--- config.mk ---
export PLATFORM = ihp-sg13g2
export DESIGN_NAME = prt_riscv_cpu_wb
export DESIGN_NICKNAME = d
export VERILOG_FILES = /design/src/rtl/prt_riscv_cpu_wb.sv
export SDC_FILE = /design/constraint.sdc
export NUM_CORES = 1
export LEC_CHECK = 0
export ABC_AREA = 0
export BUFFER_PORTS_ARGS = -buffer_cell sg13g2_buf_2
export CAP_MARGIN = 15
export CELL_PAD_IN_SITES_DETAIL_PLACEMENT = 0
export CELL_PAD_IN_SITES_GLOBAL_PLACEMENT = 1
export CORE_MARGIN = 30
export CORE_UTILIZATION = 42
export CTS_CLUSTER_SIZE = 6
export DETAILED_ROUTE_END_ITERATION = 16
export HOLD_SLACK_MARGIN = 0.03
export PLACE_DENSITY = 0.92
export REMOVE_ABC_BUFFERS = 1
export SLEW_MARGIN = 10
export SYNTH_ARGS = -nofsm -noshare
export SYNTH_HDL_FRONTEND = slang
export SYNTH_SLANG_ARGS = --single-unit
--- constraint.sdc ---
create_clock -name CLK_IN -period 1.65 [get_ports CLK_IN]
set_clock_uncertainty 0.05 [all_clocks]
set_input_delay 0.165 -clock CLK_IN [delete_from_list [all_inputs] [get_ports CLK_IN]]
set_output_delay 0.165 -clock CLK_IN [all_outputs]
set_load 0.03 [all_outputs]
--- src/rtl/prt_riscv_cpu_wb.sv ---
// prt_riscv_cpu_wb: RISC-V writeback stage. It formats load data, arbitrates load and ALU results
//   onto the single register-file write port, and tracks the one outstanding load for stall/forwarding.
// Latency: ALU accept or LD_VLD_IN in cycle n gives RD_* in cycle n+1. An ALU result that collides
//   with a load response is skidded and written at n+2 or later.
// Backpressure: ALU_RDY_OUT drops while the skid register is full or the ALU would overwrite the
//   pending load's destination. LD_REQ_RDY_OUT drops while a load is outstanding.
// Ports: CLK_IN/RST_IN (async active-low); ALU_* result channel; LD_REQ_* load issue; LD_DAT_IN/LD_VLD_IN
//   load response; RS1/RS2_IDX_IN decode sources; STALL_OUT, RSx_FWD_OUT, FWD_DAT_OUT hazard outputs;
//   RD_IDX_OUT/RD_DAT_OUT/RD_WR_OUT register-file write port.
module prt_riscv_cpu_wb #(
  parameter int P_IDX = 4
) (
  input  logic             CLK_IN,
  input  logic             RST_IN,
  input  logic [P_IDX-1:0] ALU_IDX_IN,
  input  logic [31:0]      ALU_DAT_IN,
  input  logic             ALU_VLD_IN,
  output logic             ALU_RDY_OUT,
  input  logic             LD_REQ_IN,
  input  logic [P_IDX-1:0] LD_REQ_IDX_IN,
  input  logic [2:0]       LD_REQ_F3_IN,
  input  logic [1:0]       LD_REQ_LSB_IN,
  output logic             LD_REQ_RDY_OUT,
  input  logic [31:0]      LD_DAT_IN,
  input  logic             LD_VLD_IN,
  input  logic [P_IDX-1:0] RS1_IDX_IN,
  input  logic [P_IDX-1:0] RS2_IDX_IN,
  output logic             STALL_OUT,
  output logic             RS1_FWD_OUT,
  output logic             RS2_FWD_OUT,
  output logic [31:0]      FWD_DAT_OUT,
  output logic [P_IDX-1:0] RD_IDX_OUT,
  output logic [31:0]      RD_DAT_OUT,
  output logic             RD_WR_OUT
);

  // Outstanding load
  logic             pending;
  logic [P_IDX-1:0] ld_idx;
  logic [2:0]       ld_f3;
  logic [1:0]       ld_lsb;

  // One-entry skid for an ALU result displaced by a load response
  logic             skid_full;
  logic [P_IDX-1:0] skid_idx;
  logic [31:0]      skid_dat;

  // Registered write port
  logic             rd_wr;
  logic [P_IDX-1:0] rd_idx;
  logic [31:0]      rd_dat;

  logic             ld_resp;
  logic             ld_acc;
  logic             alu_acc;
  logic             alu_waw;
  logic             ld_hit;
  logic             skid_hit;
  logic [7:0]       ld_byte;
  logic [15:0]      ld_half;
  logic [31:0]      ld_fmt;

  // A response with no load outstanding is stray and dropped
  assign ld_resp = LD_VLD_IN && pending;
  assign ld_acc  = LD_REQ_IN && !pending;

  // The ALU must not retire to the pending load's destination ahead of the older load
  assign alu_waw = pending && (ALU_IDX_IN == ld_idx) && (ld_idx != '0);

  assign ALU_RDY_OUT    = !skid_full && !alu_waw;
  assign alu_acc        = ALU_VLD_IN && ALU_RDY_OUT;
  assign LD_REQ_RDY_OUT = !pending;

  // Pending stays set through the response cycle, so the stall covers that cycle as well.
  // Forwarding then takes over in the write cycle.
  assign ld_hit   = pending && (ld_idx != '0) &&
                    ((RS1_IDX_IN == ld_idx) || (RS2_IDX_IN == ld_idx));
  assign skid_hit = skid_full && (skid_idx != '0) &&
                    ((RS1_IDX_IN == skid_idx) || (RS2_IDX_IN == skid_idx));
  assign STALL_OUT = ld_hit || skid_hit;

  // The register file returns pre-write data in its write cycle, so bypass it
  assign RS1_FWD_OUT = rd_wr && (rd_idx == RS1_IDX_IN) && (RS1_IDX_IN != '0);
  assign RS2_FWD_OUT = rd_wr && (rd_idx == RS2_IDX_IN) && (RS2_IDX_IN != '0);
  assign FWD_DAT_OUT = rd_dat;

  assign RD_WR_OUT  = rd_wr;
  assign RD_IDX_OUT = rd_idx;
  assign RD_DAT_OUT = rd_dat;

  // Load formatting. The lane is selected by the address bits latched at issue.
  always_comb begin
    ld_byte = LD_DAT_IN[7:0];
    case (ld_lsb)
      2'd0:    ld_byte = LD_DAT_IN[7:0];
      2'd1:    ld_byte = LD_DAT_IN[15:8];
      2'd2:    ld_byte = LD_DAT_IN[23:16];
      default: ld_byte = LD_DAT_IN[31:24];
    endcase
    ld_half = ld_lsb[1] ? LD_DAT_IN[31:16] : LD_DAT_IN[15:0];
    case (ld_f3)
      3'b000:  ld_fmt = {{24{ld_byte[7]}}, ld_byte};
      3'b100:  ld_fmt = {24'd0, ld_byte};
      3'b001:  ld_fmt = {{16{ld_half[15]}}, ld_half};
      3'b101:  ld_fmt = {16'd0, ld_half};
      default: ld_fmt = LD_DAT_IN;
    endcase
  end

  always_ff @(posedge CLK_IN or negedge RST_IN) begin
    if (!RST_IN) begin
      pending   <= 1'b0;
      ld_idx    <= '0;
      ld_f3     <= '0;
      ld_lsb    <= '0;
      skid_full <= 1'b0;
      skid_idx  <= '0;
      skid_dat  <= '0;
      rd_wr     <= 1'b0;
      rd_idx    <= '0;
      rd_dat    <= '0;
    end else begin
      // Accept and response are exclusive because accept requires !pending
      if (ld_acc) begin
        pending <= 1'b1;
        ld_idx  <= LD_REQ_IDX_IN;
        ld_f3   <= LD_REQ_F3_IN;
        ld_lsb  <= LD_REQ_LSB_IN;
      end else if (ld_resp) begin
        pending <= 1'b0;
      end

      // Priority: load response, then skid entry, then a fresh ALU result.
      // Index 0 is consumed but never strobed.
      rd_wr <= 1'b0;
      if (ld_resp) begin
        rd_wr  <= (ld_idx != '0);
        rd_idx <= ld_idx;
        rd_dat <= ld_fmt;
        if (alu_acc) begin
          skid_full <= 1'b1;
          skid_idx  <= ALU_IDX_IN;
          skid_dat  <= ALU_DAT_IN;
        end
      end else if (skid_full) begin
        // alu_acc is impossible here because ALU_RDY_OUT is low while the skid register is full
        rd_wr     <= (skid_idx != '0);
        rd_idx    <= skid_idx;
        rd_dat    <= skid_dat;
        skid_full <= 1'b0;
      end else if (alu_acc) begin
        rd_wr  <= (ALU_IDX_IN != '0);
        rd_idx <= ALU_IDX_IN;
        rd_dat <= ALU_DAT_IN;
      end
    end
  end

endmodule

--- ihp-sg13g2_excerpts/config.mk ---
# Excerpt of ihp-sg13g2/config.mk
# A value set with ?= is a default, which the design's own settings replace.
export DONT_USE_CELLS += \
sg13g2_lgcp_1 \
sg13g2_sighold \
sg13g2_slgcp_1 \
sg13g2_dfrbp_2
export CORE_MARGIN ?= 17.5
export PLACE_DENSITY ?= 0.65
export MIN_ROUTING_LAYER    ?= Metal2
export MAX_ROUTING_LAYER    ?= Metal5
--- ihp-sg13g2_excerpts/tech.lef ---
# Excerpt of ihp-sg13g2/lef/sg13g2_tech.lef
LAYER Metal1
  TYPE ROUTING ;
  DIRECTION HORIZONTAL ;
  PITCH 0.42 ;
  WIDTH 0.16 ;
END Metal1
LAYER Metal2
  TYPE ROUTING ;
  DIRECTION VERTICAL ;
  PITCH 0.48 ;
  WIDTH 0.20 ;
END Metal2
LAYER Metal3
  TYPE ROUTING ;
  DIRECTION HORIZONTAL ;
  PITCH 0.42 ;
  WIDTH 0.20 ;
END Metal3
LAYER Metal4
  TYPE ROUTING ;
  DIRECTION VERTICAL ;
  PITCH 0.48 ;
  WIDTH 0.20 ;
END Metal4
LAYER Metal5
  TYPE ROUTING ;
  DIRECTION HORIZONTAL ;
  PITCH 0.42 ;
  WIDTH 0.20 ;
END Metal5
# Excerpt of ihp-sg13g2/lef/sg13g2_stdcell.lef
SITE CoreSite
  CLASS CORE ;
  SIZE 0.48 BY 3.78 ;
END CoreSite
--- ihp-sg13g2_excerpts/setRC.tcl ---
# Excerpt of ihp-sg13g2/setRC.tcl
# kohm/um and pF/um, for estimates until the routed wires are extracted.
set_layer_rc -layer Metal2 -resistance 2.53519E-03 -capacitance 1.69121E-04
set_layer_rc -layer Metal3 -resistance 1.54329E-03 -capacitance 1.82832E-04
set_layer_rc -layer Metal4 -resistance 6.31424E-04 -capacitance 1.66454E-04
set_layer_rc -layer Metal5 -resistance 6.84051E-04 -capacitance 8.57431E-05
set_wire_rc -signal -resistance 2.07259E-03 -capacitance 1.73072E-04
set_wire_rc -clock -resistance 2.48603E-03 -capacitance 1.44812E-04
--- ihp-sg13g2_excerpts/cells.lib ---
/* An excerpt, not the whole library; the values are those that the flow read. It holds, for a
   selection of cell families, the type with the most total area after synthesis of the first run.
   Some cells of the worst setup path after layout of the first run are included. Delay tables are
   given for some arcs of that path. Further tables are examples, with their first few index points
   only. Everything else is left out. */
/* ihp-sg13g2/lib/sg13g2_stdcell_typ_1p20V_25C.lib */
library (sg13g2_stdcell_typ_1p20V_25C) {
  delay_model : table_lookup;
  capacitive_load_unit (1,pf);
  leakage_power_unit : "1pW";
  time_unit : "1ns";
  voltage_unit : "1V";
  input_threshold_pct_fall : 50;
  input_threshold_pct_rise : 50;
  nom_temperature : 25;
  nom_voltage : 1.2;
  output_threshold_pct_fall : 50;
  output_threshold_pct_rise : 50;
  slew_lower_threshold_pct_fall : 20;
  slew_lower_threshold_pct_rise : 20;
  slew_upper_threshold_pct_fall : 80;
  slew_upper_threshold_pct_rise : 80;
  operating_conditions (sg13g2_stdcell_typ_1p20V_25C) {
    process : 1;
    temperature : 25;
    voltage : 1.2;
  }
  lu_table_template (TIMING_DELAY_7x7ds1) {
    variable_1 : input_net_transition;
    variable_2 : total_output_net_capacitance;
  }
  power_lut_template (passive_POWER_7x1ds1) {
    variable_1 : input_transition_time;
  }
  cell (sg13g2_a21oi_1) {
    area : 9.072;
    cell_leakage_power : 114.477;
    pin (Y) {
      direction : "output";
      function : "!((A1*A2)+B1)";
      max_capacitance : 0.3;
    }
    pin (A1) {
      direction : "input";
      capacitance : 0.00301392;
    }
    pin (A2) {
      direction : "input";
      capacitance : 0.00304949;
    }
    pin (B1) {
      direction : "input";
      capacitance : 0.00287829;
    }
  }
  cell (sg13g2_buf_1) {
    area : 7.2576;
    pin (X) {
      direction : "output";
      function : "A";
      max_capacitance : 0.3;
      timing () {
        related_pin : "A";
        timing_sense : positive_unate;
        timing_type : combinational;
        cell_rise (TIMING_DELAY_7x7ds1) {
          index_1 ("0.0186, 0.0966, 0.174, 0.3294, 0.6408, 1.263, 2.5074");
          index_2 ("0.001, 0.0234, 0.039, 0.0648, 0.108, 0.18, 0.3");
          values ( \
            "0.0497009, 0.115315, 0.158891, 0.230819, 0.350969, 0.551218, 0.884669", \
            "0.0829743, 0.149228, 0.192875, 0.26469, 0.385024, 0.585176, 0.91895", \
            "0.103788, 0.170779, 0.214343, 0.286279, 0.406452, 0.606907, 0.940268", \
            "0.132908, 0.202704, 0.246186, 0.317797, 0.437829, 0.63809, 0.971759", \
            "0.172056, 0.249008, 0.292117, 0.363637, 0.483223, 0.683356, 1.01661", \
            "0.224761, 0.315172, 0.358203, 0.429152, 0.5489, 0.747993, 1.08054", \
            "0.295565, 0.406667, 0.45348, 0.525325, 0.64542, 0.845755, 1.1786" \
          );
        }
      }
    }
    pin (A) {
      direction : "input";
      capacitance : 0.00226339;
    }
  }
  cell (sg13g2_dfrbpq_1) {
    area : 48.9888;
    cell_leakage_power : 510.516;
    pin (Q) {
      direction : "output";
      function : "IQ";
      max_capacitance : 0.3;
    }
    pin (CLK) {
      direction : "input";
      capacitance : 0.00276968;
      internal_power () {
        rise_power (passive_POWER_7x1ds1) {
          index_1 ("0.0186, 0.0966");
          values ( \
            "0.0110468, 0.0106605" \
          );
        }
      }
    }
    pin (D) {
      direction : "input";
      capacitance : 0.00141962;
    }
    pin (RESET_B) {
      direction : "input";
      capacitance : 0.00508666;
    }
    ff (IQ,IQN) {
      clear : "RESET_B'";
      clocked_on : "CLK";
      next_state : "D";
    }
  }
  cell (sg13g2_dfrbpq_2) {
    area : 50.8032;
    pin (Q) {
      direction : "output";
      function : "IQ";
      max_capacitance : 0.6;
      timing () {
        related_pin : "CLK";
        timing_sense : non_unate;
        timing_type : rising_edge;
        cell_rise (TIMING_DELAY_7x7ds1) {
          index_1 ("0.0186, 0.0966, 0.174, 0.3294, 0.6408, 1.263, 2.5074");
          index_2 ("0.001, 0.0468, 0.078, 0.1296, 0.216, 0.36, 0.6");
          values ( \
            "0.167479, 0.239245, 0.282804, 0.354412, 0.474129, 0.673521, 1.006", \
            "0.205028, 0.276785, 0.320311, 0.392013, 0.511729, 0.711206, 1.04357", \
            "0.230715, 0.302456, 0.345941, 0.417511, 0.537241, 0.736556, 1.0695", \
            "0.269105, 0.340814, 0.384362, 0.455974, 0.575667, 0.774967, 1.10725", \
            "0.3243, 0.396061, 0.439583, 0.511148, 0.630938, 0.830225, 1.16242", \
            "0.400433, 0.47233, 0.515871, 0.587529, 0.707205, 0.906748, 1.23883", \
            "0.502744, 0.575123, 0.618683, 0.690349, 0.810033, 1.00941, 1.34157" \
          );
        }
      }
    }
    pin (CLK) {
      direction : "input";
      capacitance : 0.00277906;
    }
    pin (D) {
      direction : "input";
      capacitance : 0.00142328;
    }
    pin (RESET_B) {
      direction : "input";
      capacitance : 0.00513072;
    }
    ff (IQ,IQN) {
      clear : "RESET_B'";
      clocked_on : "CLK";
      next_state : "D";
    }
  }
  cell (sg13g2_mux2_1) {
    area : 18.144;
    cell_leakage_power : 246.339;
    pin (X) {
      direction : "output";
      function : "(!S*A0)+(S*A1)";
      max_capacitance : 0.3;
    }
    pin (A0) {
      direction : "input";
      capacitance : 0.00278055;
    }
    pin (A1) {
      direction : "input";
      capacitance : 0.00288461;
    }
    pin (S) {
      direction : "input";
      capacitance : 0.00505031;
    }
  }
  cell (sg13g2_o21ai_1) {
    area : 9.072;
    cell_leakage_power : 126.64;
    pin (Y) {
      direction : "output";
      function : "!((A1+A2)*B1)";
      max_capacitance : 0.3;
    }
    pin (A1) {
      direction : "input";
      capacitance : 0.00337155;
    }
    pin (A2) {
      direction : "input";
      capacitance : 0.0033406;
    }
    pin (B1) {
      direction : "input";
      capacitance : 0.00320963;
    }
  }
  cell (sg13g2_or4_1) {
    area : 14.5152;
    pin (X) {
      direction : "output";
      function : "(A+B+C+D)";
      max_capacitance : 0.3;
      timing () {
        related_pin : "B";
        timing_sense : positive_unate;
        timing_type : combinational;
        cell_rise (TIMING_DELAY_7x7ds1) {
          index_1 ("0.0186, 0.0966, 0.174, 0.3294, 0.6408, 1.263, 2.5074");
          index_2 ("0.001, 0.0234, 0.039, 0.0648, 0.108, 0.18, 0.3");
          values ( \
            "0.0667696, 0.135036, 0.178975, 0.250824, 0.370919, 0.570563, 0.903066", \
            "0.108124, 0.176745, 0.220636, 0.292586, 0.412757, 0.612289, 0.944758", \
            "0.13646, 0.206272, 0.250108, 0.322138, 0.442327, 0.642044, 0.974451", \
            "0.177688, 0.250115, 0.293567, 0.365563, 0.485663, 0.685311, 1.01757", \
            "0.236231, 0.315369, 0.358799, 0.430532, 0.550011, 0.749294, 1.08165", \
            "0.313037, 0.406215, 0.44978, 0.520669, 0.639086, 0.838066, 1.16969", \
            "0.408486, 0.523287, 0.570751, 0.64175, 0.761593, 0.959694, 1.29159" \
          );
        }
      }
    }
    pin (A) {
      direction : "input";
      capacitance : 0.00258785;
    }
    pin (B) {
      direction : "input";
      capacitance : 0.00249715;
    }
    pin (C) {
      direction : "input";
      capacitance : 0.00246439;
    }
    pin (D) {
      direction : "input";
      capacitance : 0.00238229;
    }
  }
}
# Yosys cells after proc, flatten, opt, wreduce, memory -nomap -nowiden
# Cells that the tools add are included.
classes:
  eq_ne: 13
  muxes: 16
  reduce_logical: 30
ops:
  columns: ["operator", "n"]
  rows:
  - ["32-bit one-hot mux with 4 select lines", 1]
  - ["32-bit two-way mux", 3]
  - ["4-bit == test", 7]
  - ["8-bit one-hot mux with 3 select lines", 1]
  - ["4-bit nonzero test", 5]
  - ["16-bit two-way mux", 1]
  - ["1-bit logical AND", 14]
  - ["4-bit two-way mux", 3]
  - ["1-bit two-way mux", 7]
  - ["3-bit == test, second input constant", 2]
  - ["3-bit by 1-bit == test with 1-bit output, second input constant", 1]
  - ["1-bit zero test", 3]
  - ["3-bit zero test", 1]
  - ["1-bit logical OR", 3]
  - ["3-bit nonzero test", 1]
  - ["2-bit by 1-bit == test with 1-bit output, second input constant", 1]
  - ["2-bit == test, second input constant", 1]
  - ["2-bit zero test", 1]
  - ["2-bit by 1-bit inequality test with 1-bit output, second input constant", 1]
  - ["2-bit AND reduction", 1]
  - ["2-bit nonzero test", 1]
totals:
  ff_bits: 84
  inputBits: 90
  output_inout_bits: 74
  word_cells: 69

# Depth between registers and ports, before layout
# Gate-level depths: netlist of the first run.
logic_depth:
  word_depth: 9
  ltp_mapped: 9
  mapped_depth_nobuf: 5

# Worst setup path before layout of the first run
# OpenSTA, ideal clock, no wires.
synth_timing:
  path_type: "reg-to-reg"
  startpoint: "reg ld_idx[0]"
  endpoint: "reg skid_idx[1]"
  setup_ns: 0.119
  t_arrival_ns: 1.153
  required_ns: 1.481
  path_slack_ns: 0.328
  path_stages_with_launch: 9
  path_cell_list: "dfrbpq_1 > buf_16 > or4_1 > nand4_1 > nand3b_1 > nand4_1 > buf_8 > buf_16 > mux2_1"
synth_between:
  elab_chain_len: 7
  elab_cells_between_ends: 8
  classes_between: "eq/ne (1); reduce/logical (7)"
synth_lines:
  columns: ["item", "line_no", "rtl"]
  rows:
  - ["start: declaration", "39", "logic [P_IDX-1:0] ld_idx;"]
  - ["start signal: assignment", "113", "ld_idx <= '0;"]
  - ["start signal: assignment", "126", "ld_idx <= LD_REQ_IDX_IN;"]
  - ["4-bit == test", "68", "assign alu_waw = pending && (ALU_IDX_IN == ld_idx) && (ld_idx != '0);"]
  - ["1-bit logical AND", "68", null]
  - ["1-bit logical AND (*)", "68", null]
  - ["1-bit zero test (*)", "70", "assign ALU_RDY_OUT = !skid_full && !alu_waw;"]
  - ["1-bit logical AND (*)", "70", null]
  - ["1-bit logical AND (*)", "71", "assign alu_acc = ALU_VLD_IN && ALU_RDY_OUT;"]
  - ["2-bit AND reduction (no line) (*)", null, null]
  - ["end signal: assignment", "117", "skid_idx <= '0;"]
  - ["end signal: assignment", "142", "skid_idx <= ALU_IDX_IN;"]
  - ["end: declaration", "45", "logic [P_IDX-1:0] skid_idx;"]
# Every way passes the cells marked *; elsewhere a longest branch is shown, timed or not.
# A chain may end at the register's enable or synchronous reset.

# Worst setup path in the final report of the first run
layout_timing:
  startpoint: "reg ld_idx[1]"
  endpoint: "reg skid_dat[0]"
layout_between:
  elab_chain_len: 7
  elab_cells_between_ends: 8
  classes_between: "eq/ne (1); reduce/logical (7)"
layout_lines:
  columns: ["item", "line_no", "rtl"]
  rows:
  - ["4-bit == test", "68", null]
  - ["1-bit logical AND", "68", null]
  - ["1-bit logical AND (*)", "68", null]
  - ["1-bit zero test (*)", "70", null]
  - ["1-bit logical AND (*)", "70", null]
  - ["1-bit logical AND (*)", "71", null]
  - ["2-bit AND reduction (no line) (*)", null, null]
  - ["end signal: assignment", "118", "skid_dat <= '0;"]
  - ["end signal: assignment", "143", "skid_dat <= ALU_DAT_IN;"]
  - ["end: declaration", "46", "logic [31:0] skid_dat;"]
# Marks and branches as above.

# Cells and area after synthesis of the first run, for the excerpt's cell types
synth_cells_by_type:
  columns: ["cell", "n", "total_area_um2"]
  rows:
  - ["dfrbpq_1", 84, 4115.1]
  - ["mux2_1", 41, 743.9]
  - ["a21oi_1", 58, 526.2]
  - ["o21ai_1", 51, 462.7]
  - ["buf_1", 63, 457.2]
  - ["or4_1", 1, 14.5]
  - ["types not in the excerpt (22)", 266, 2935.7]
  - ["total", 564, 9255.3]

# Cell delays on the worst setup path of the routed design of the first run
# With extracted wires. A load is pins plus wire; the timer also models wire resistance, so a delay can differ from the table's value at that load.
layout_path_start:
  path_type: "reg-to-reg"
  launch_clk_at_ns: 0.2970
layout_path_arcs:
  columns: ["cell", "pins", "edges", "wire_delay_in_ns", "input_transition_ns", "output_load_pF", "arc_delay_ns"]
  rows:
  - ["dfrbpq_2", "CLK to Q", "rise to rise", 0.0000, 0.0292, 0.0395, 0.2326]
  - ["or4_1", "B to X", "rise to rise", 0.0006, 0.0903, 0.0166, 0.1522]
  - ["nand4_1", "B to Y", "rise to fall", 0.0003, 0.0781, 0.0106, 0.1695]
  - ["nand3b_1", "A_N to Y", "fall to fall", 0.0001, 0.1600, 0.0089, 0.1723]
  - ["nand4_1", "B to Y", "fall to rise", 0.0001, 0.1041, 0.0048, 0.0748]
  - ["buf_4", "A to X", "rise to rise", 0.0001, 0.0547, 0.0221, 0.1074]
  - ["buf_4", "A to X", "rise to rise", 0.0003, 0.0392, 0.0505, 0.1218]
  - ["buf_1", "A to X", "rise to rise", 0.0006, 0.0652, 0.0286, 0.1500]
  - ["mux2_2", "S to X", "rise to fall", 0.0003, 0.1225, 0.0043, 0.2061]
layout_capture:
  t_arrival_ns: 1.6861
  required_ns: 1.7768
  path_slack_ns: 0.0907

==> impl_metrics.toml, run 1 <==
[layout]
drive_gt1_share_pct = 25.50
antennaDiodeCount = 0
instances_no_fill = 796
fillers = 1190
syn2layout_area_growth_pct = 30.09
fin_nets = 876

[clocking]
htreeDepth = 4
clock_path_buffers = 2
path_clk_slew_ns = 0.03
clkLatencyLatePin_ns = 0.30
cts_tree = "built"
cts_sinks = 84
clockRootBuffer = "buf_8"
cts_buffers = 17

[global_route]
overflow = 0
grt_start_max_net_pins = 17
grt_pass1_vias = 5014
antenna_found_initial = 0
grtUsageTotal_pct = 7.597
grt_pass1_wl_mm = 36.53

[sta]
hold_viol = 0
finalCritPeriodShare_pct = 94.50
drv_fanout = 1
tns_ns = 0
fmax_mhz = 641.3
worst_slack_ns = 0.09072
min_period_ns = 1.559
max_slew_margin_pct = 89.34
maxSlewViolCount = 0
whs_ns = 0.04420
worst_pin_slew_ns = 0.2674
setup_violations = 0

[die]
ios = 164
nWellTaps = 0
coreArea_sq_um = 21790
die_x_um = 208.4
die-area_sq_um = 43450
start_util_pct = 42.47
row_count = 39
fp.dieH_um = 208.4

[hold_path]
hp-class = "input pin to flip-flop"

[placement]
hpwlAfterDp_mm = 20.73
io_buffers = 163
place_congestion = 0.5777
dp_cells = 724
post-place-ws_ns = 0.06091

[yosys]
synth_largest_area_cell = "dfrbpq_1"
synthCells = 564
netlist_area_sq_um = 9255
synthTopCellsByArea = "dfrbpq_1 44%, mux2_1 8.0%, a21oi_1 5.7%, o21ai_1 5.0%, buf_1 4.9%"
synth_commonest_cells = "84 x dfrbpq_1, 63 x buf_1, 58 x a21oi_1, 51 x o21ai_1, 41 x mux2_1"
synth_top_area_share_pct = 44.46
ys_seq_elements = 84
ys.flop_type = "dfrbpq_1"
ys_seq_area_share_pct = 44.46
syn_avg_cell_area_sq_um = 16.41
synth.distinct_cells = 28
yosysWarnings = 1
synth_most_common_cell = "dfrbpq_1"

[routing]
wl_per_cell_um = 31.62
drtPass1Iterations = 5
viasPerCell = 6.162
via_count = 4905
ant_nets = 0
totalWireLength_mm = 25.17
drt_iter0_drc = 235
drc = 0

[pwr]
vdd.ir_drop.worst_uv = 10770
power.total_mw = 8.313
powerDensity_nw_per_um2 = 690.4
p_leak_nw = 702.7

[run]
max_cap_violations = 0

[run_status]
status = "complete, but fails checks"
failed_checks = "max-fanout violations"

[setup_path]
worstSetupPathType = "flip-flop to flip-flop"
crit_arrival_ns = 1.69
required_ns = 1.78
cp-end-kind = "flip-flop"
crit_fanout = 7
crit_path_start_kind = "flip-flop"
## layer usage
layer	track usage (%)	vias up	wire, um
Metal4	0.1647	0	776
Metal2	19.72	2279	13820
Metal1	-	2475	-
Metal5	0	-	0
Metal3	11.43	151	10570
## stage by stage
step | utilization (%) | cell area [sq um]
after global routing | 55.24 | 12040
after floorplan | - | 8444
after detailed placement | 48.29 | 10530
after global placement | 48.29 | 10530
final | 55.24 | 12040
after CTS | 54.95 | 11980
## flip-flops by register name (all words and copies together) (netlist names)
name	flops
skid_full	1
RD_WR_OUT	1
FWD_DAT_OUT	32
ld_lsb	2
ld_f3	3
pending	1
ld_idx	4
skid_dat	32
skid_idx	4
RD_IDX_OUT	4
## critical path, stage by stage (launching register included)
cell      delay (ns)
dfrbpq_2        0.23
or4_1           0.15
nand4_1         0.17
nand3b_1        0.17
nand4_1         0.07
buf_4           0.11
buf_4           0.12
buf_1           0.15
mux2_2          0.21
## where the power goes
| group | switching (mW) | internal [mW] |
|---|---|---|
| clock | 0.667 | 1.47 |
| sequential | 0.329 | 3.56 |
| combinational | 1.29 | 0.992 |
## cells in the final DEF, fill, tap and decap left out, drive strengths merged
cell	instances
dfrbpq	84
mux2	48
nand2b	13
a21o	22
or2	1
a21oi	59
nor3	26
nor4	6
buf	258
nor2b	15
and2	21
nand4	5
inv	35
xor2	16
or4	1
nand3b	1
dlygate4sd3	41
nor2	9
o21ai	51
xnor2	10
nand2	27
a221oi	25
nand3	22
## kinds of logic after synthesis
group                     count (synthesis)  synth area share, %
xor gates and xnor gates                 26                4.078
AOI/OAI and AO/OA                       157                17.78
muxes                                    48                9.547
buffers and inverters                   102                10.12
and+or+nand+nor                         147                14.02
DFF                                      84                44.46
## path summary, 6_finish.rpt
kind	startpoint	end	slack [ns]	cells after the start
worst max-delay path	ld_idx[1]$_DFFE_PN0P_	skid_dat[0]$_DFFE_PN0P_	0.09	8
min in group asynchronous	RST_IN	ld_f3[0]$_DFFE_PN0P_	0.07	1
worst min-delay path	ALU_DAT_IN[2]	skid_dat[2]$_DFFE_PN0P_	0.04	2
worst min register to register	FWD_DAT_OUT[0]$_DFFE_PN0P_	FWD_DAT_OUT[0]$_DFFE_PN0P_	0.25	2
max in group asynchronous	RST_IN	FWD_DAT_OUT[5]$_DFFE_PN0P_	1.00	3
worst max register to register	ld_idx[1]$_DFFE_PN0P_	skid_dat[0]$_DFFE_PN0P_	0.09	8
## cell type report
cell class / instances / area, sq um / share of cell area [%]
clock buffers: 17 / 749.3 / 6.224
clock inverters: 12 / 65.32 / 0.5425
inverters: 23 / 125.2 / 1.040
multi-input cells: 378 / 4204 / 34.92
flip-flops and latches: 84 / 4122 / 34.24
repair buffers: 282 / 2774 / 23.04
## repair_timing
action                     4_1_cts  5_1_grt
hold buffers                    39        2
hold endpoints to repair        39        2
setup buffers                    0        2
setup endpoints to repair        0       18
resized for setup                0        5
Note: power is estimated with default switching activity, not from simulation.
==> inputs of run 2 (changes only) <==
clock period = 1.7 ns   (was 1.65 ns; I/O delays follow)
==> run 2 against run 1 <==
Compared with the run above:
- the run still ends with max-fanout violations unresolved
- design area barely moved
- non-clock buffer count is 1 lower
- power fell by 2.8%
- combinational power shrank 2%
- highest routed layer is now Metal5
- sequential power decreased by 4%
- clock power is 3% lower
- clock-buffer cell count stayed put
==> impl_metrics.toml, run 2 (synthesis results as in run 1) <==
[sta]
fmax_mhz = 618.6
hold_viol = 0
max_slew_margin_pct = 88.53
worst_pin_slew_ns = 0.2876
finalCritPeriodShare_pct = 95.09
setup_violations = 0
maxSlewViolCount = 0
min_period_ns = 1.616
drv_fanout = 1

[placement]
place_congestion = 0.5834
hpwlAfterDp_mm = 20.76
dp_cells = 721
io_buffers = 163

[die]
ios = 164
coreArea_sq_um = 21790
die_x_um = 208.4
fp.dieH_um = 208.4
die-area_sq_um = 43450
nWellTaps = 0
start_util_pct = 42.47
row_count = 39

[routing]
via_count = 4986
drc = 0
ant_nets = 0
viasPerCell = 6.272
wl_per_cell_um = 31.84
drtPass1Iterations = 5
totalWireLength_mm = 25.32
drt_iter0_drc = 301

[setup_path]
worstReg2RegStart = "ld_idx[1]$_DFFE_PN0P_"
cp-end-kind = "output pin"
r2r_setup_slack_ns = 0.10
endpoint = "ALU_RDY_OUT"
crit_path_start_kind = "input pin"
rr_endpoint = "skid_dat[26]$_DFFE_PN0P_"
crit_arrival_ns = 1.40
ff2ff_path_depth = 7
required_ns = 1.48
worstSetupPathType = "input pin to output pin"
crit_start = "ALU_IDX_IN[1]"
crit_fanout = 4

[global_route]
grt_start_max_net_pins = 17
grt_pass1_wl_mm = 37.48
overflow = 0
antenna_found_initial = 0
grt_pass1_vias = 5099
grtUsageTotal_pct = 7.790

[run_status]
status = "complete, but fails checks"
failed_checks = "max-fanout violations"

[clocking]
clockRootBuffer = "buf_8"
cts_buffers = 17
cts_tree = "built"
clkLatencyLatePin_ns = 0.29
cts_sinks = 84
path_clk_slew_ns = 0.03
clock_path_buffers = 2
htreeDepth = 4

[layout]
syn2layout_area_growth_pct = 29.97
layout_common_cells = "171 x buf_2, 83 x dfrbpq_1, 65 x buf_1"
instances_no_fill = 795
final_common_cell = "buf_2"
drive_gt1_share_pct = 25.28
antennaDiodeCount = 0
fin_nets = 875

[pwr]
p_leak_nw = 705.8
vdd.ir_drop.worst_uv = 12780
power.total_mw = 8.079
powerDensity_nw_per_um2 = 671.6

[hold_path]
hp-class = "input pin to flip-flop"

[run]
max_cap_violations = 0
[run 2: worst min-delay path by stage]
| stage | from | to | depth (start not counted) | slack (ns) |
|---|---|---|---|---|
| after global placement | FWD_DAT_OUT[31]$_DFFE_PN0P_ | FWD_DAT_OUT[31]$_DFFE_PN0P_ | 2 | 0.24 |
| after global routing | ALU_DAT_IN[14] | skid_dat[14]$_DFFE_PN0P_ | 2 | 0.03 |
| after floorplan | RST_IN | FWD_DAT_OUT[0]$_DFFE_PN0P_ | 0 | 0.22 |
| after detailed placement | FWD_DAT_OUT[19]$_DFFE_PN0P_ | FWD_DAT_OUT[19]$_DFFE_PN0P_ | 2 | 0.24 |
| final | ALU_DAT_IN[5] | skid_dat[5]$_DFFE_PN0P_ | 2 | 0.05 |
| after CTS | ALU_DAT_IN[12] | skid_dat[12]$_DFFE_PN0P_ | 2 | 0.03 |
[run 2: area by class of cell]
type	instances	area, sq um
inverter	23	125.2
timing repair buffer	281	2769
multi-input combinational	378	4204
sequential	84	4117
clock buffer	17	749.3
clock inverter	12	65.32
fill	1188	9765
[run 2: metal layers]
layer	routed length [um]	part of all wire [%]	track usage (%)
Metal2	13910	55	20.56
Metal3	10480	41	11.41
Metal4	908	3.6	0.2367
Metal5	21	0.083	0
[run 2: report_power, final]
group | switching (mW) | internal [mW] | total (mW)
Clock | 0.655 | 1.43 | 2.08
Combinational | 1.28 | 0.967 | 2.25
Sequential | 0.300 | 3.45 | 3.75
Total | 2.23 | 5.85 | 8.08
[run 2: what timing repair did]
action,in CTS,in global routing
endpoints found under the hold margin,37,4
setup buffers,0,4
hold buffers,37,4
gates resized for setup,0,2
endpoints found under the setup margin,0,23
[run 2: stage by stage]
stage               setup TNS [ns]  setup WS [ns]  util [%]  instance area (sq um)  hold slack, ns
finish                           0        0.08353     55.19                  12030         0.05006
global route             -0.005927      -0.005927     55.19                  12030         0.03090
CTS                              0        0.02809     54.72                  11930         0.03172
detailed placement               0        0.04724     48.21                  10510          0.2407
global placement                 0         0.1736     48.21                  10510          0.2369
floorplan                  -106.86         -1.568         -                   8444          0.2156
[run 2: worst max-delay path, cell delays in order]
cell	delay, ns
dlygate4sd3_1	0.36
buf_2	0.10
xnor2_1	0.10
nand4_1	0.18
nand3b_1	0.18
buf_1	0.11
and2_1	0.09
buf_2	0.12
==> inputs of run 3 (changes only) <==
PLACE_DENSITY = 0.85   (was 0.92)
==> run 3 against run 2 <==
Compared with the run above:
- the run still ends with max-fanout violations unresolved
- design area fell by 0.27%
- clock power barely moved
- register-to-register slack improved by 0.02 ns
- clock-buffer cell count did not move
- combinational power barely moved
- flip-flop and latch count did not move
- first-iteration DRC count fell by 20%
- worst setup slack improved by 0.031 ns
- fmax rose by 2.0%
- routed wire length fell by 1.3%
- largest cell class unchanged
==> impl_metrics.toml, run 3 (synthesis results as in run 1) <==
[sta]
worst_pin_slew_ns = 0.4053
setup_violations = 0
finalCritPeriodShare_pct = 93.26
rsz0062_at_grt = "no"
maxSlewViolCount = 0
min_period_ns = 1.585
drv_fanout = 1
fmax_mhz = 630.8
hold_viol = 0
max_slew_margin_pct = 83.83

[routing]
drtPass1Iterations = 4
totalWireLength_mm = 24.98
viasPerCell = 6.077
ant_nets = 0
via_count = 4831
route.metal3.wl_mm = 10.76
drt_iter0_drc = 241
drc = 0
wl_metal2_mm = 13.35
dr_wl_metal4_um = 859
wl_per_cell_um = 31.42

[layout]
antennaDiodeCount = 0
syn2layout_area_growth_pct = 29.62
fin_nets = 875
final_common_cell = "buf_2"
instances_no_fill = 795
final_util_pct = 55.05
layout_common_cells = "178 x buf_2, 84 x dfrbpq_1, 64 x buf_1"
drive_gt1_share_pct = 25.91

[placement]
place_congestion = 0.5639
io_buffers = 163
hpwlAfterDp_mm = 20.67
dp_cells = 730

[pwr]
p_leak_nw = 700.0
power.total_mw = 8.086
vdd.ir_drop.worst_uv = 16510
powerDensity_nw_per_um2 = 674.0

[clocking]
cts_sinks = 84
clock_path_buffers = 2
htreeDepth = 4
clockRootBuffer = "buf_8"
cts_tree = "built"
path_clk_slew_ns = 0.03
postCtsSetupBuffers = 0
cts_buffers = 17
clkLatencyLatePin_ns = 0.30

[die]
ios = 164
die_x_um = 208.4
fp.dieH_um = 208.4
die-area_sq_um = 43450
start_util_pct = 42.47
nWellTaps = 0
coreArea_sq_um = 21790
row_count = 39

[hold_path]
hp-class = "input pin to flip-flop"

[setup_path]
crit_arrival_ns = 1.37
crit_path_start_kind = "flip-flop"
crit_fanout = 5
r2r_setup_slack_ns = 0.12
cp-end-kind = "output pin"
worstSetupPathType = "flip-flop to output pin"
required_ns = 1.48

[run_status]
status = "complete, but fails checks"
failed_checks = "max-fanout violations"

[global_route]
grt_pass1_vias = 5059
antenna_found_initial = 0
grt_start_max_net_pins = 17
grtUsageTotal_pct = 7.688
overflow = 0
grt_pass1_wl_mm = 36.99

[run]
max_cap_violations = 0
run 3: timing repair:
item,4_1_cts,5_1_grt
hold buffers,31,5
gates resized for setup,0,3
setup endpoints to repair,0,14
hold endpoints to repair,31,5
run 3: cell type report:
class | count | area (sq um)
inverters | 23 | 125.2
fillers | 1212 | 9798
flip-flops and latches | 84 | 4115
clock inverters | 12 | 65.32
repair buffers | 281 | 2738
clock buffers | 17 | 749.3
multi-input cells | 378 | 4204
run 3: critical path: stages (launching register included):
cell and delay (ns):
dfrbpq_1 0.19, buf_2 0.12, xnor2_1 0.11, nand4_1 0.17, nand3b_1 0.16, buf_1 0.12, and2_1 0.09, buf_2 0.12
run 3: per-layer routing:
layer	vias up	part of all wire [%]	track usage [%]
Metal4	0	3.4	0.02059
Metal5	-	0	0
Metal1	2472	-	-
Metal3	140	43	11.71
Metal2	2219	53	19.93
run 3: metrics by stage:
| step | TNS, ns | hold slack (ns) | instance area [sq um] | setup slack (ns) |
|---|---|---|---|---|
| after floorplan | -106.86 | 0.2156 | 8444 | -1.568 |
| after global placement | 0 | 0.2326 | 10580 | 0.1990 |
| after detailed placement | 0 | 0.2400 | 10590 | 0.09546 |
| after CTS | 0 | 0.03012 | 11910 | 0.04338 |
| after global routing | 0 | 0.03169 | 12000 | 0.008348 |
| final | 0 | 0.04081 | 12000 | 0.1146 |
run 3: power breakdown:
| group | total [mW] | internal, mW | switching (mW) |
|---|---|---|---|
| registers | 3.74 | 3.45 | 0.296 |
| logic | 2.24 | 0.969 | 1.27 |
| clock network | 2.10 | 1.43 | 0.672 |
| total | 8.09 | 5.85 | 2.24 |
run 3: path summary, 6_finish.rpt:
kind	cells after the start	startpoint	end
setup reg to reg	7	ld_idx[0]$_DFFE_PN0P_	skid_dat[24]$_DFFE_PN0P_
hold / removal	2	ALU_DAT_IN[11]	skid_dat[11]$_DFFE_PN0P_
hold reg to reg	2	FWD_DAT_OUT[4]$_DFFE_PN0P_	FWD_DAT_OUT[4]$_DFFE_PN0P_
max in group asynchronous	5	RST_IN	ld_idx[0]$_DFFE_PN0P_
min in group asynchronous	1	RST_IN	ld_f3[2]$_DFFE_PN0P_
setup / recovery	7	ld_idx[1]$_DFFE_PN0P_	ALU_RDY_OUT
